<file path="src/rtl/seq_101_tx.sv">
// Serial frame transmitter: a 1,0,1 sync header, then DATA_W payload bits (MSB first),
// then GAP_LEN idle zeros. Out, Busy and Done are all driven straight from flops.
module seq_101_tx #(
    parameter int DATA_W  = 8,
    parameter int GAP_LEN = 2
) (
    input  logic              Clock,
    input  logic              Clr,
    input  logic              Load,
    input  logic [DATA_W-1:0] Data_In,
    output logic              Out,
    output logic              Busy,
    output logic              Done
);
    localparam int DCW = $clog2(DATA_W + 1);

    typedef enum logic [1:0] {IDLE, SYNC, DATA, GAP} state_t;

    state_t            state, state_d;
    logic [DATA_W-1:0] sr, sr_d;
    logic [1:0]        hcnt, hcnt_d;
    logic [DCW-1:0]    dcnt, dcnt_d;
    logic [3:0]        gcnt, gcnt_d;
    logic              out_d, busy_d, done_d;

    always_ff @(posedge Clock or posedge Clr) begin
        if (Clr) begin
            state <= IDLE;
            sr    <= '0;
            hcnt  <= '0;
            dcnt  <= '0;
            gcnt  <= '0;
            Out   <= 1'b0;
            Busy  <= 1'b0;
            Done  <= 1'b0;
        end else begin
            state <= state_d;
            sr    <= sr_d;
            hcnt  <= hcnt_d;
            dcnt  <= dcnt_d;
            gcnt  <= gcnt_d;
            Out   <= out_d;
            Busy  <= busy_d;
            Done  <= done_d;
        end
    end

    // Counters hold the index of the bit being driven this cycle, and the outputs are
    // computed for the next state, so that Out and Busy come straight from flops.
    always_comb begin
        state_d = state;
        sr_d    = sr;
        hcnt_d  = hcnt;
        dcnt_d  = dcnt;
        gcnt_d  = gcnt;
        out_d   = 1'b0;
        busy_d  = 1'b0;
        done_d  = 1'b0;
        unique case (state)
            IDLE: begin
                if (Load) begin
                    sr_d    = Data_In;
                    hcnt_d  = 2'd0;
                    state_d = SYNC;
                    out_d   = 1'b1;
                    busy_d  = 1'b1;
                end
            end
            SYNC: begin
                busy_d = 1'b1;
                if (hcnt == 2'd2) begin
                    state_d = DATA;
                    out_d   = sr[DATA_W-1];
                    sr_d    = sr << 1;
                    dcnt_d  = DCW'(1);
                end else begin
                    hcnt_d = hcnt + 2'd1;
                    // Header bit index 1 is 0 and index 2 is 1.
                    out_d  = (hcnt == 2'd1);
                end
            end
            DATA: begin
                if (dcnt == DCW'(DATA_W)) begin
                    if (GAP_LEN == 0) begin
                        state_d = IDLE;
                        done_d  = 1'b1;
                    end else begin
                        state_d = GAP;
                        gcnt_d  = 4'd1;
                        busy_d  = 1'b1;
                    end
                end else begin
                    out_d  = sr[DATA_W-1];
                    sr_d   = sr << 1;
                    dcnt_d = dcnt + DCW'(1);
                    busy_d = 1'b1;
                end
            end
            GAP: begin
                if (gcnt == 4'(GAP_LEN)) begin
                    state_d = IDLE;
                    done_d  = 1'b1;
                end else begin
                    gcnt_d = gcnt + 4'd1;
                    busy_d = 1'b1;
                end
            end
            default: state_d = IDLE;
        endcase
    end
endmodule

</file>
<file path="config.mk">
export PLATFORM = ihp-sg13g2
export DESIGN_NAME = seq_101_tx
export DESIGN_NICKNAME = d
export VERILOG_FILES = /design/src/rtl/seq_101_tx.sv
export SDC_FILE = /design/constraint.sdc
export NUM_CORES = 1
export LEC_CHECK = 0
export ABC_AREA = 1
export BUFFER_PORTS_ARGS = -buffer_cell sg13g2_buf_2
export CORE_UTILIZATION = 30
export CTS_CLUSTER_SIZE = 7
export DETAILED_ROUTE_END_ITERATION = 8
export SYNTH_ARGS = -nofsm -noshare
export SYNTH_HDL_FRONTEND = slang
export SYNTH_SLANG_ARGS = --single-unit
</file>
<file path="constraint.sdc">
create_clock -name Clock -period 1.88 [get_ports Clock]
set_clock_uncertainty 0.05 [all_clocks]
set_input_delay 0 -clock Clock [delete_from_list [all_inputs] [get_ports Clock]]
set_output_delay 0 -clock Clock [all_outputs]
set_load 0.01 [all_outputs]
</file>
# Word-level counts from Yosys, hierarchy flattened
# Cells that the tools add are included.
[totals]
regBits = 23
[classes]
eq_ne = 14
mux = 26
n_reduce_logical = 11
addsub = 3
[op_table]
columns = ["cell", "count"]
rows = [
  ["$mux W8", 3],
  ["$pmux W8 S3", 1],
  ["$mux W4", 4],
  ["$pmux W4 S2", 2],
  ["$ne A2 B2 Y1 const B", 7],
  ["$mux W2", 6],
  ["$reduce_and A3 Y1", 3],
  ["$add A4 B1 Y4 const B", 2],
  ["$pmux W2 S4", 1],
  ["$reduce_and A4 Y1", 2],
  ["$eq A2 B2 Y1 const B", 3],
  ["$mux W1", 6],
  ["$pmux W1 S3", 2],
  ["$reduce_bool A2 Y1", 3],
  ["$eq A2 B1 Y1 const B", 2],
  ["$eq A4 B2 Y1 const B", 1],
  ["$eq A4 B4 Y1 const B", 1],
  ["$pmux W2 S2", 1],
  ["$reduce_bool A3 Y1", 1],
  ["$add A2 B1 Y2 const B", 1],
  ["$logic_not A2 Y1", 1],
  ["$reduce_or A2 Y1", 1],
]

# Depth between registers and ports, before layout
# Gate-level depths: netlist of the first run.
[logic_depth]
ltp_word = 3
depth_mapped = 8
ltp_nobuf = 7

# Worst setup path before layout of the first run
# No wires, ideal clock.
[synth_path]
kind = "register -> register"
from = "reg state[1]"
to = "reg gcnt[1]"
required_time_ns = 1.700
path_stages_with_launch = 6
path_slack_ns = 0.986
path_buffers = 1
setup_ns = 0.130
t_arrival_ns = 0.714
cell_sequence = "dfrbpq_1 nand2_1 buf_1 nor3_1 nand2_1 o21ai_1"
[synth_between]
elab_chain_len = 3
[synth_rtl]
columns = ["element", "line_no", "source"]
rows = [
  ["from (decl)", "19", "state_t state, state_d;"],
  ["from (signal assigned)", "37", "state <= state_d;"],
  ["$eq A2 B2 Y1", "59", "unique case (state)"],
  ["$ne A2 B2 Y1 (no source line) or $reduce_bool A2 Y1 (tied branches)", "-", ""],
  ["$reduce_and A3 Y1 (no source line)", "-", ""],
  ["to (signal assigned)", "41", "gcnt <= gcnt_d;"],
  ["to (decl)", "23", "logic [3:0] gcnt, gcnt_d;"],
]
# Several ways; a longest one is shown, not always the timed one.
# A chain may end at the register's enable or synchronous reset.

# Worst setup path in the final report of the first run
[layout_path]
from = "reg state[1]"
to = "reg sr[7]"
[layout_between]
elab_chain_len = 3
[layout_rtl]
columns = ["element", "line_no", "source"]
rows = [
  ["$eq A2 B2 Y1, or another cell as far along", "59", ""],
  ["$ne A2 B2 Y1 (no source line) or $reduce_bool A3 Y1 (tied branches)", "-", ""],
  ["$reduce_and A4 Y1 (no source line)", "-", ""],
  ["to (signal assigned)", "38", "sr <= sr_d;"],
  ["to (decl)", "20", "logic [DATA_W-1:0] sr, sr_d;"],
]
# Several ways; a longest one is shown, not always the timed one.

==> results of run 1 <==
==> area by class of cell <==
class / count / area, um^2 / area share (%)
clock buffer: 5 / 72.58 / 2.970
clock inverter: 1 / 5.443 / 0.2227
inverter: 14 / 83.46 / 3.415
timing repair buffer: 21 / 212.3 / 8.686
sequential: 23 / 1127 / 46.10
multi-input combinational: 117 / 943.5 / 38.60
==> where the power goes <==
group,switching (mW),internal (mW)
combinational,0.383,0.221
sequential,0.0981,0.951
clock,0.103,0.0996
==> cell families (layout without fill, tap and decap cells) <==
| logic type | after synthesis | in the layout | synth area share (%) |
|---|---|---|---|
| and+or+nand+nor | 102 | 102 | 36.36 |
| DFF | 23 | 23 | 51.79 |
| buffers and inverters | 16 | 41 | 4.837 |
| AOI/OAI and AO/OA | 12 | 12 | 5.004 |
| xor gates and xnor gates | 3 | 3 | 2.002 |
==> layer usage <==
metal / GRT usage [%] / routed length [um] / vias up
Metal1: - / - / 559
Metal4: 0 / 0 / 0
Metal2: 8.477 / 1891 / 413
Metal3: 5.982 / 1508 / 0
Metal5: 0 / 0 / -
==> timing repair <==
| action | 4_1_cts | 5_1_grt |
|---|---|---|
| endpoints found under the hold margin | 3 | 0 |
| resized for setup | 0 | 0 |
| hold buffers | 4 | 0 |
| setup buffers | 0 | 0 |
| endpoints found under the setup margin | 0 | 0 |
==> synthesized netlist by cell type <==
master	count
nand3_1	16
nor3_1	2
nor2_2	3
a21oi_1	5
nand2_1	63
inv_2	1
nand3b_1	1
buf_4	1
nand2b_1	1
xnor2_1	3
nor2_1	16
buf_1	1
inv_4	1
inv_1	12
dfrbpq_1	23
o21ai_1	7
==> path summary, 6_finish.rpt <==
kind                                       end  cells past startpoint                  from
max                          sr[7]$_DFFE_PP0P_                      5  state[1]$_DFFE_PP0P_
min                          sr[4]$_DFFE_PP0P_                      5            Data_In[4]
max reg2reg                  sr[7]$_DFFE_PP0P_                      5  state[1]$_DFFE_PP0P_
min reg2reg                  sr[2]$_DFFE_PP0P_                      2     sr[2]$_DFFE_PP0P_
max in group asynchronous        Out$_DFF_PP0_                      5                   Clr
min in group asynchronous  gcnt[3]$_DFFE_PP0P_                      3                   Clr
==> worst register-to-register path, stage delays in order (launching register included) <==
cell,delay (ps)
dfrbpq_1,290
xnor2_1,360
nand2_1,110
nand2_1,60
nand3_1,90
nand2_1,40
==> stage by stage <==
step           util (%)  instance area, um^2  worst slack (ps)
2_1_floorplan         -                 2175             986.0
5_1_grt           34.79                 2444             660.5
4_1_cts           34.79                 2444             764.5
3_5_place_dp      32.75                 2301             783.8
6_report          34.79                 2444             769.2
3_3_place_gp      32.75                 2301             809.3
==> registers in the layout, summed over array words and instances, names as in the netlist <==
name   count
Busy       1
Done       1
Out        1
dcnt       4
gcnt       4
hcnt       2
sr         8
state      2
==> summary.md, run 1 <==
| Metric | Value |
|---|---|
| Leak | `294.6 nW` |
| Unrepaired setup endpoints after global routing | `no` |
| Worst hold slack | `11.13 ps` |
| Data required, critical path | `1910 ps` |
| Share of layout cells above drive strength 1 | `12.71%` |
| TritonCTS Buffers | `5` |
| Pin count of the biggest net entering global routing | `9` |
| Layout fillers | `470` |
| Setup crit start kind | `flip-flop` |
| Final setup TNS | `0 ps` |
| Power per Cell Area | `759.2 mW/mm^2` |
| Final Max Slew Viols | `0` |
| Iteration-0 DRC Markers | `67` |
| Critical path cell sequence | `xnor2_1 -> nand2_1 -> nand2_1 -> nand3_1 -> nand2_1` |
| Worst Path Arrival | `1140 ps` |
| Layout area overhead | `12.34%` |
| Cell repeated most along the worst path | `nand2_1` |
| Commonest non-fill, non-tap cell in the layout | `nand2_1` |
| Drt drc | `0` |
| 1st-pass router iterations | `4` |
| Max cap viols | `0` |
| Period minus WS final | `1111 ps` |
| Clk buf depth | `2` |
| Seq/Total Area, Yosys | `51.79%` |
| CTS tree | `built` |
| Vias per cell | `5.370` |
| Synth top area share | `51.79%` |
| First-pass GRT wire length | `5580 um` |
| Crit path max-delay family | `XOR/XNOR gates` |
| Layout Cells excl Fill | `181` |
| Mean Syn Cell Area | `13.95 um^2` |
| Critical-path top delay cell | `xnor2_1` |
| Max-fanout violation count | `0` |
| Fin. Hold Viols | `0` |
| Post-DP HPWL | `2515 um` |
| Routed Antenna Nets | `0` |
| Vias post-DR | `972` |
| Initial antenna violation count | `0` |
| Tapcells | `0` |
| N_diodes | `0` |
| Initial core utilization | `30.97%` |
| Sink Count | `23` |
| Reg2Reg Setup Slack | `770 ps` |
| Syn_nets | `167` |
| Ranking of synthesized cells by area | `dfrbpq_1, nand2_1, nand3_1` |
| Die Ht | `120.2 um` |
| Vias in the first global route | `1000` |
| Clock Pin Slew Worst Setup and Hold Paths | `40 ps` |
| Max_slew headroom | `85.52%` |
| GP Congestion | `0.4670` |
| Total Routed Length | `3399 um` |
| Die Wd | `120.2 um` |
| Port Buf Inserts | `13` |
| Worst Hold Class | `primary input to flip-flop` |
| # setup viols final | `0` |
| Cell Rows | `22` |
| Post-Syn Area | `0.002175 mm^2` |
| Buffers and inverters on the worst path | `0` |
| Avg WL per Cell | `18.78 um` |
| CP Class | `flip-flop to flip-flop` |
| Power Total | `1.856 mW` |
| CP Max Fanout | `8` |
| Final period util | `59.08%` |
| Ports | `14` |
| Clock Tree Root | `buf_4` |
| Final nets | `193` |
| GRT Resource Usage Total | `3.546%` |
| H-tree lvl count | `2` |
| Status | `complete, no violations` |
| Core Area | `0.007025 mm^2` |
| Flops & latches, synth | `23` |
| Commonest cells after routing, fill and taps aside | `nand2_1, dfrbpq_1, nor2_1, nand3_1` |
| Critical Path Max Stage Delay | `360 ps` |
| CP endpoint kind | `flip-flop` |
| Worst slew pin tran | `363.0 ps` |
| Area leader, netlist | `dfrbpq_1` |
| Gr ovfl total | `0` |
| Synth warnings | `1` |
| Max IR drop VDD | `7.486 mV` |
| Cells after DPL | `171` |
| Mapped Cells | `156` |
| Fmax | `900.3 MHz` |
| Clock Latency Late Sink | `190 ps` |
| Die area | `0.01444 mm^2` |
| Netlist cell types | `16` |
Power figures use the tool's default switching activity.
==> inputs of run 2 (changes only) <==
==> constraint.sdc (replaced) <==
create_clock -name Clock -period 0.95 [get_ports Clock]
set_clock_uncertainty 0.05 [all_clocks]
set_input_delay 0 -clock Clock [delete_from_list [all_inputs] [get_ports Clock]]
set_output_delay 0 -clock Clock [all_outputs]
set_load 0.01 [all_outputs]
==> run 2 against run 1 <==
Sequential power rose by 97%. Final area rose by 14%. Power rose by 130%. First-iteration DRC count fell by 45%. Highest routed layer is now Metal4. The flow now finishes with violations (setup timing). Wire length rose by 9.6%. Global-route usage rose by 0.20 points. Clock-buffer cell count did not move.
==> summary.md, run 2 (synthesis gave the netlist of run 1 again) <==
| Metric | Value |
|---|---|
| H-tree lvl count | `2 (unchanged)` |
| Vias in the first global route | `1050 (was 1000)` |
| Critical path cell sequence | `buf_1 -> xnor2_1 -> buf_2 -> nand2_1 -> nand2_1 -> nand3_1 -> nand2_2 (was xnor2_1 -> nand2_1 -> nand2_1 -> nand3_1 -> nand2_1)` |
| Status | `complete, but fails checks (was complete, no violations)` |
| Cell Rows | `22 (unchanged)` |
| Critical Path Max Stage Delay | `220 ps (was 360 ps)` |
| Port Buf Inserts | `13 (unchanged)` |
| GRT Resource Usage Total | `3.747% (was 3.546%)` |
| Number of flip-flops in the largest register | `8 (unchanged)` |
| 1st-pass router iterations | `4 (unchanged)` |
| Clk buf depth | `2 (unchanged)` |
| Metal4 wire len | `81 um (was 0 um)` |
| Avg WL per Cell | `17.66 um (was 18.78 um)` |
| Crit path max-delay family | `buffers and inverters (was XOR/XNOR gates)` |
| Leak | `275.7 nW (was 294.6 nW)` |
| R2r worst-path depth | `7 (was 5)` |
| Final Max Slew Viols | `0 (unchanged)` |
| Hold Crit Depth | `5 (unchanged)` |
| Unrepaired setup endpoints after global routing | `yes (was no)` |
| Buffers and inverters on the worst path | `2 (was 0)` |
| Total Routed Length | `3727 um (was 3399 um)` |
| Final nets | `223 (was 193)` |
| Reg2Reg Setup Slack | `-30 ps (was 770 ps)` |
| Fin. Hold Viols | `0 (unchanged)` |
| TritonCTS Buffers | `5 (unchanged)` |
| Routed Antenna Nets | `0 (unchanged)` |
| Iteration-0 DRC Markers | `37 (was 67)` |
| CP Class | `flip-flop to flip-flop (unchanged)` |
| Commonest cells after routing, fill and taps aside | `nand2_1, buf_1, dfrbpq_1, buf_2, nand3_1 (was nand2_1, dfrbpq_1, nor2_1, nand3_1)` |
| Clock Latency Late Sink | `190 ps (about the same)` |
| Cell repeated most along the worst path | `nand2_1 (unchanged)` |
| Vias post-DR | `1070 (was 972)` |
| CP endpoint kind | `flip-flop (unchanged)` |
| Vias per cell | `5.071 (was 5.370)` |
| Power per Cell Area | `1520 mW/mm^2 (was 759.2 mW/mm^2)` |
| Final setup TNS | `-120.8 ps (was 0 ps)` |
| Die area | `0.01444 mm^2 (unchanged)` |
| Max IR drop VDD | `8.735 mV (was 7.486 mV)` |
| CP Max Fanout | `5 (was 8)` |
| Worst hold slack | `9.338 ps (was 11.13 ps)` |
| Period minus WS final | `983.8 ps (was 1111 ps)` |
| Dpl ws | `-123.9 ps (was 783.8 ps)` |
| Worst Path Arrival | `1010 ps (was 1140 ps)` |
| Worst Hold Class | `primary input to flip-flop (unchanged)` |
| Data required, critical path | `980 ps (was 1910 ps)` |
| Die Wd | `120.2 um (unchanged)` |
| Ports | `14 (unchanged)` |
| Clock Tree Root | `buf_4 (unchanged)` |
| Largest Register | `sr (unchanged)` |
| PnR worst setup slack | `-33.84 ps (was 769.2 ps)` |
| Share of layout cells above drive strength 1 | `23.22% (was 12.71%)` |
| Pin count of the biggest net entering global routing | `9 (unchanged)` |
| Initial core utilization | `30.97% (unchanged)` |
| Drt drc | `0 (unchanged)` |
| Failing checks | `setup timing` |
| Regs by FF count | `sr: 8 flops, dcnt: 4 flops, gcnt: 4 flops (unchanged)` |
| Max cap viols | `0 (unchanged)` |
| Critical-path top delay cell | `dfrbpq_2 (was xnor2_1)` |
| CTS tree | `built (unchanged)` |
| Power Total | `4.226 mW (was 1.856 mW)` |
| Layout area overhead | `27.77% (was 12.34%)` |
| Metal3 WL | `1454 um (was 1508 um)` |
| Gr ovfl total | `0 (unchanged)` |
| # setup viols final | `8 (was 0)` |
| Clock Pin Slew Worst Setup and Hold Paths | `40 ps (about the same)` |
| First-pass GRT wire length | `5853 um (was 5580 um)` |
| Initial antenna violation count | `0 (unchanged)` |
| Fmax | `1016 MHz (was 900.3 MHz)` |
| Die Ht | `120.2 um (unchanged)` |
| Tapcells | `0 (unchanged)` |
| Sink Count | `23 (unchanged)` |
| Max-fanout violation count | `0 (unchanged)` |
| N_diodes | `0 (unchanged)` |
| Post-layout util | `39.57% (was 34.79%)` |
| WP depth | `7 (was 5)` |
| DRT Metal2 WL | `2191 um (was 1891 um)` |
| Final period util | `103.6% (was 59.08%)` |
| Core Area | `0.007025 mm^2 (unchanged)` |
| Post-DP HPWL | `2738 um (was 2515 um)` |
| Worst slew pin tran | `226.3 ps (was 363.0 ps)` |
| Commonest non-fill, non-tap cell in the layout | `nand2_1 (unchanged)` |
| Setup crit start kind | `flip-flop (unchanged)` |
| Layout fillers | `467 (was 470)` |
| GP Congestion | `0.4691 (was 0.4670)` |
| Max_slew headroom | `90.97% (was 85.52%)` |
[run 2: routing by layer]
layer	vias up	GRT usage, %	share of wire [%]
Metal3	18	5.755	39
Metal2	427	9.702	59
Metal4	0	0	2.2
Metal5	-	0	0
Metal1	625	-	-
[run 2: report_power, final]
| part | internal (mW) | switching [mW] |
|---|---|---|
| registers | 1.89 | 0.177 |
| clock network | 0.197 | 0.199 |
| logic | 0.806 | 0.955 |
[run 2: final cells by class]
| class | count | area (um^2) | area share (%) |
|---|---|---|---|
| clock buffers | 5 | 72.58 | 2.611 |
| repair buffers | 51 | 493.5 | 17.75 |
| flip-flops and latches | 23 | 1130 | 40.67 |
| inverters | 14 | 83.46 | 3.003 |
| clock inverters | 1 | 5.443 | 0.1958 |
| multi-input cells | 117 | 994.3 | 35.77 |
[run 2: timing repair]
item	in CTS	in global routing
cloned	0	0
endpoints found under the hold margin	3	0
gates resized for setup	4	16
setup endpoints to repair	18	18
hold buffers	3	0
pin swaps	3	2
setup buffers	6	1
[run 2: worst paths after layout]
| path | to | from |
|---|---|---|
| hold reg to reg | sr[5]$_DFFE_PP0P_ | sr[5]$_DFFE_PP0P_ |
| max in group asynchronous | hcnt[0]$_DFFE_PP0P_ | Clr |
| min in group asynchronous | state[1]$_DFFE_PP0P_ | Clr |
| setup reg to reg | sr[4]$_DFFE_PP0P_ | state[1]$_DFFE_PP0P_ |
| setup / recovery | sr[4]$_DFFE_PP0P_ | state[1]$_DFFE_PP0P_ |
| hold / removal | sr[1]$_DFFE_PP0P_ | Data_In[1] |
[run 2: metrics by stage]
step	instances	cell area [um^2]
after floorplan	156	2175
after global placement	195	2506
after detailed placement	195	2506
after CTS	210	2714
after global routing	211	2780
final	211	2780
[run 2: worst register-to-register path: cells and delay by family, from the launching register on]
kind / cells / stage delay [ps]
flip-flops: 1 / 220
XOR/XNOR: 1 / 130
AND/OR/NAND/NOR: 4 / 230
buffers and inverters: 2 / 240
==> inputs of run 3 (changes only) <==
--- a/config.mk
+++ b/config.mk
@@ -7,9 +7,10 @@
 export LEC_CHECK = 0
 export ABC_AREA = 1
 export BUFFER_PORTS_ARGS = -buffer_cell sg13g2_buf_2
-export CORE_UTILIZATION = 30
+export CORE_UTILIZATION = 51
 export CTS_CLUSTER_SIZE = 7
 export DETAILED_ROUTE_END_ITERATION = 8
+export PLACE_DENSITY = 0.85
 export SYNTH_ARGS = -nofsm -noshare
 export SYNTH_HDL_FRONTEND = slang
 export SYNTH_SLANG_ARGS = --single-unit
==> run 3 against run 2 <==
The run still ends with setup timing unresolved. Clock-buffer cell count did not move. Cell count is 1.9% lower. Sequential share of layout area is 0.85 points higher. Die area fell by 30%. Highest routed layer unchanged.
==> summary.md, run 3 (synthesis gave the netlist of run 1 again) <==
| Metric | Value |
|---|---|
| Routed Antenna Nets | `0 (unchanged)` |
| Clock Latency Late Sink | `200 ps (was 190 ps)` |
| Tapcells | `0 (unchanged)` |
| TritonCTS Buffers | `5 (unchanged)` |
| Power per Cell Area | `1529 mW/mm^2 (was 1520 mW/mm^2)` |
| Number of flip-flops in the largest register | `8 (unchanged)` |
| Post-DP HPWL | `2918 um (was 2738 um)` |
| Layout area overhead | `25.35% (was 27.77%)` |
| Commonest non-fill, non-tap cell in the layout | `nand2_1 (unchanged)` |
| Power Total | `4.169 mW (was 4.226 mW)` |
| Die Ht | `100.3 um (was 120.2 um)` |
| Iteration-0 DRC Markers | `81 (was 37)` |
| Setup crit start kind | `flip-flop (unchanged)` |
| Regs by FF count | `sr: 8 flops, dcnt: 4 flops, gcnt: 4 flops (unchanged)` |
| Drt drc | `0 (unchanged)` |
| CP Max Fanout | `7 (was 5)` |
| Initial antenna violation count | `0 (unchanged)` |
| Unrepaired setup endpoints after global routing | `yes (unchanged)` |
| Clock Pin Slew Worst Setup and Hold Paths | `70 ps (was 40 ps)` |
| Final Max Slew Viols | `0 (unchanged)` |
| Period minus WS final | `1014 ps (was 983.8 ps)` |
| Total Routed Length | `4198 um (was 3727 um)` |
| Worst Hold Class | `primary input to flip-flop (unchanged)` |
| Clock Tree Root | `buf_2 (was buf_4)` |
| Ports | `14 (unchanged)` |
| Hold path startpoint | `Data_In[4] (was Data_In[1])` |
| Avg WL per Cell | `20.28 um (was 17.66 um)` |
| Vias in the first global route | `1094 (was 1050)` |
| Status | `complete, but fails checks (unchanged)` |
| Core Area | `0.003919 mm^2 (was 0.007025 mm^2)` |
| Gr ovfl total | `0 (unchanged)` |
| Commonest cells after routing, fill and taps aside | `nand2_1, buf_1, dfrbpq_1, buf_2, nand3_1 (unchanged)` |
| Failing checks | `setup timing (unchanged)` |
| Vias per cell | `5.652 (was 5.071)` |
| Sink Count | `23 (unchanged)` |
| Worst slew pin tran | `222.4 ps (was 226.3 ps)` |
| Crit. Startpoint | `state[1]$_DFFE_PP0P_ (unchanged)` |
| Clk buf depth | `2 (unchanged)` |
| PnR worst setup slack | `-64.05 ps (was -33.84 ps)` |
| Max-fanout violation count | `0 (unchanged)` |
| Share of layout cells above drive strength 1 | `23.19% (was 23.22%)` |
| Vias post-DR | `1170 (was 1070)` |
| Max IR drop VDD | `23.45 mV (was 8.735 mV)` |
| Initial core utilization | `55.51% (was 30.97%)` |
| Fin. Hold Viols | `0 (unchanged)` |
| Final period util | `106.7% (was 103.6%)` |
| Final nets | `219 (was 223)` |
| Cell Rows | `16 (was 22)` |
| Largest Register | `sr (unchanged)` |
| Fmax | `986.1 MHz (was 1016 MHz)` |
| H-tree lvl count | `2 (unchanged)` |
| Worst hold slack | `16.28 ps (was 9.338 ps)` |
| Reg2Reg Setup Slack | `-60 ps (was -30 ps)` |
| Max_slew headroom | `91.13% (was 90.97%)` |
| 1st-pass router iterations | `4 (unchanged)` |
| Leak | `91.46 nW (was 275.7 nW)` |
| Port Buf Inserts | `13 (unchanged)` |
| # setup viols final | `11 (was 8)` |
| Pin count of the biggest net entering global routing | `9 (unchanged)` |
| Die Wd | `100.3 um (was 120.2 um)` |
| Terminus of the critical flop-to-flop path | `sr[6]$_DFFE_PP0P_ (was sr[4]$_DFFE_PP0P_)` |
| N_diodes | `0 (unchanged)` |
| Max cap viols | `0 (unchanged)` |
| Beginning of the worst register-to-register path | `state[1]$_DFFE_PP0P_ (unchanged)` |
| CP Class | `flip-flop to flip-flop (unchanged)` |
| Die area | `0.01006 mm^2 (was 0.01444 mm^2)` |
| Data required, critical path | `980 ps (about the same)` |
| GRT Resource Usage Total | `6.039% (was 3.747%)` |
| CP endpoint kind | `flip-flop (unchanged)` |
| CTS tree | `built (unchanged)` |
| First-pass GRT wire length | `6436 um (was 5853 um)` |
| GP Congestion | `0.4724 (was 0.4691)` |
| Critical path destination | `sr[6]$_DFFE_PP0P_ (was sr[4]$_DFFE_PP0P_)` |
| Worst Path Arrival | `1040 ps (was 1010 ps)` |
| R2r worst-path depth | `8 (was 7)` |
## run 3: layout make-up
| cell class | instances | area [um^2] |
|---|---|---|
| fill | 189 | 1192 |
| inverter | 14 | 83.46 |
| multi-input combinational | 117 | 1002 |
| clock inverter | 1 | 5.443 |
| timing repair buffer | 47 | 459.0 |
| clock buffer | 5 | 45.36 |
| sequential | 23 | 1132 |
## run 3: worst min path at each step
| stage | end | cells past startpoint |
|---|---|---|
| finish | sr[4]$_DFFE_PP0P_ | 5 |
| global route | sr[7]$_DFFE_PP0P_ | 5 |
| CTS | sr[3]$_DFFE_PP0P_ | 5 |
| detailed placement | sr[0]$_DFFE_PP0P_ | 3 |
| global placement | sr[0]$_DFFE_PP0P_ | 3 |
| floorplan | sr[0]$_DFFE_PP0P_ | 2 |
## run 3: per-layer routing
metal | GRT usage [%] | wire length, um | up-vias
Metal2 | 16.23 | 2234 | 502
Metal4 | 0.4480 | 429 | 0
Metal3 | 8.515 | 1535 | 57
Metal1 | - | - | 611
Metal5 | 0 | 0 | -
## run 3: per-stage QoR
stage	setup WS (ps)	setup TNS, ps	cells	cell area, um^2	util [%]
floorplan	56.02	0	156	2175	-
global placement	-78.36	-606.2	185	2419	61.71
detailed placement	-154.9	-1233	185	2419	61.71
CTS	-15.02	-41.45	200	2589	66.06
global route	-115.8	-1219	207	2727	69.58
finish	-64.05	-377.2	207	2727	69.58
## run 3: worst max-delay path, stage by stage, from the launching register on
cell and delay, ps:
dfrbpq_2 260, buf_8 100, nand2_1 90, nand2_2 60, buf_8 80, nand2_1 50, nand2_1 40, nand3_1 120
nand2_2 50
## run 3: report_power, final
| part | internal [mW] | switching [mW] |
|---|---|---|
| clock | 0.108 | 0.191 |
| combinational | 0.781 | 0.999 |
| sequential | 1.88 | 0.205 |
## run 3: timing repair
action / in CTS / in global routing
setup buffers: 6 / 6
resized for setup: 4 / 17
hold buffers: 3 / 1
hold endpoints to repair: 3 / 1
pin swaps: 5 / 3
setup endpoints to repair: 14 / 20
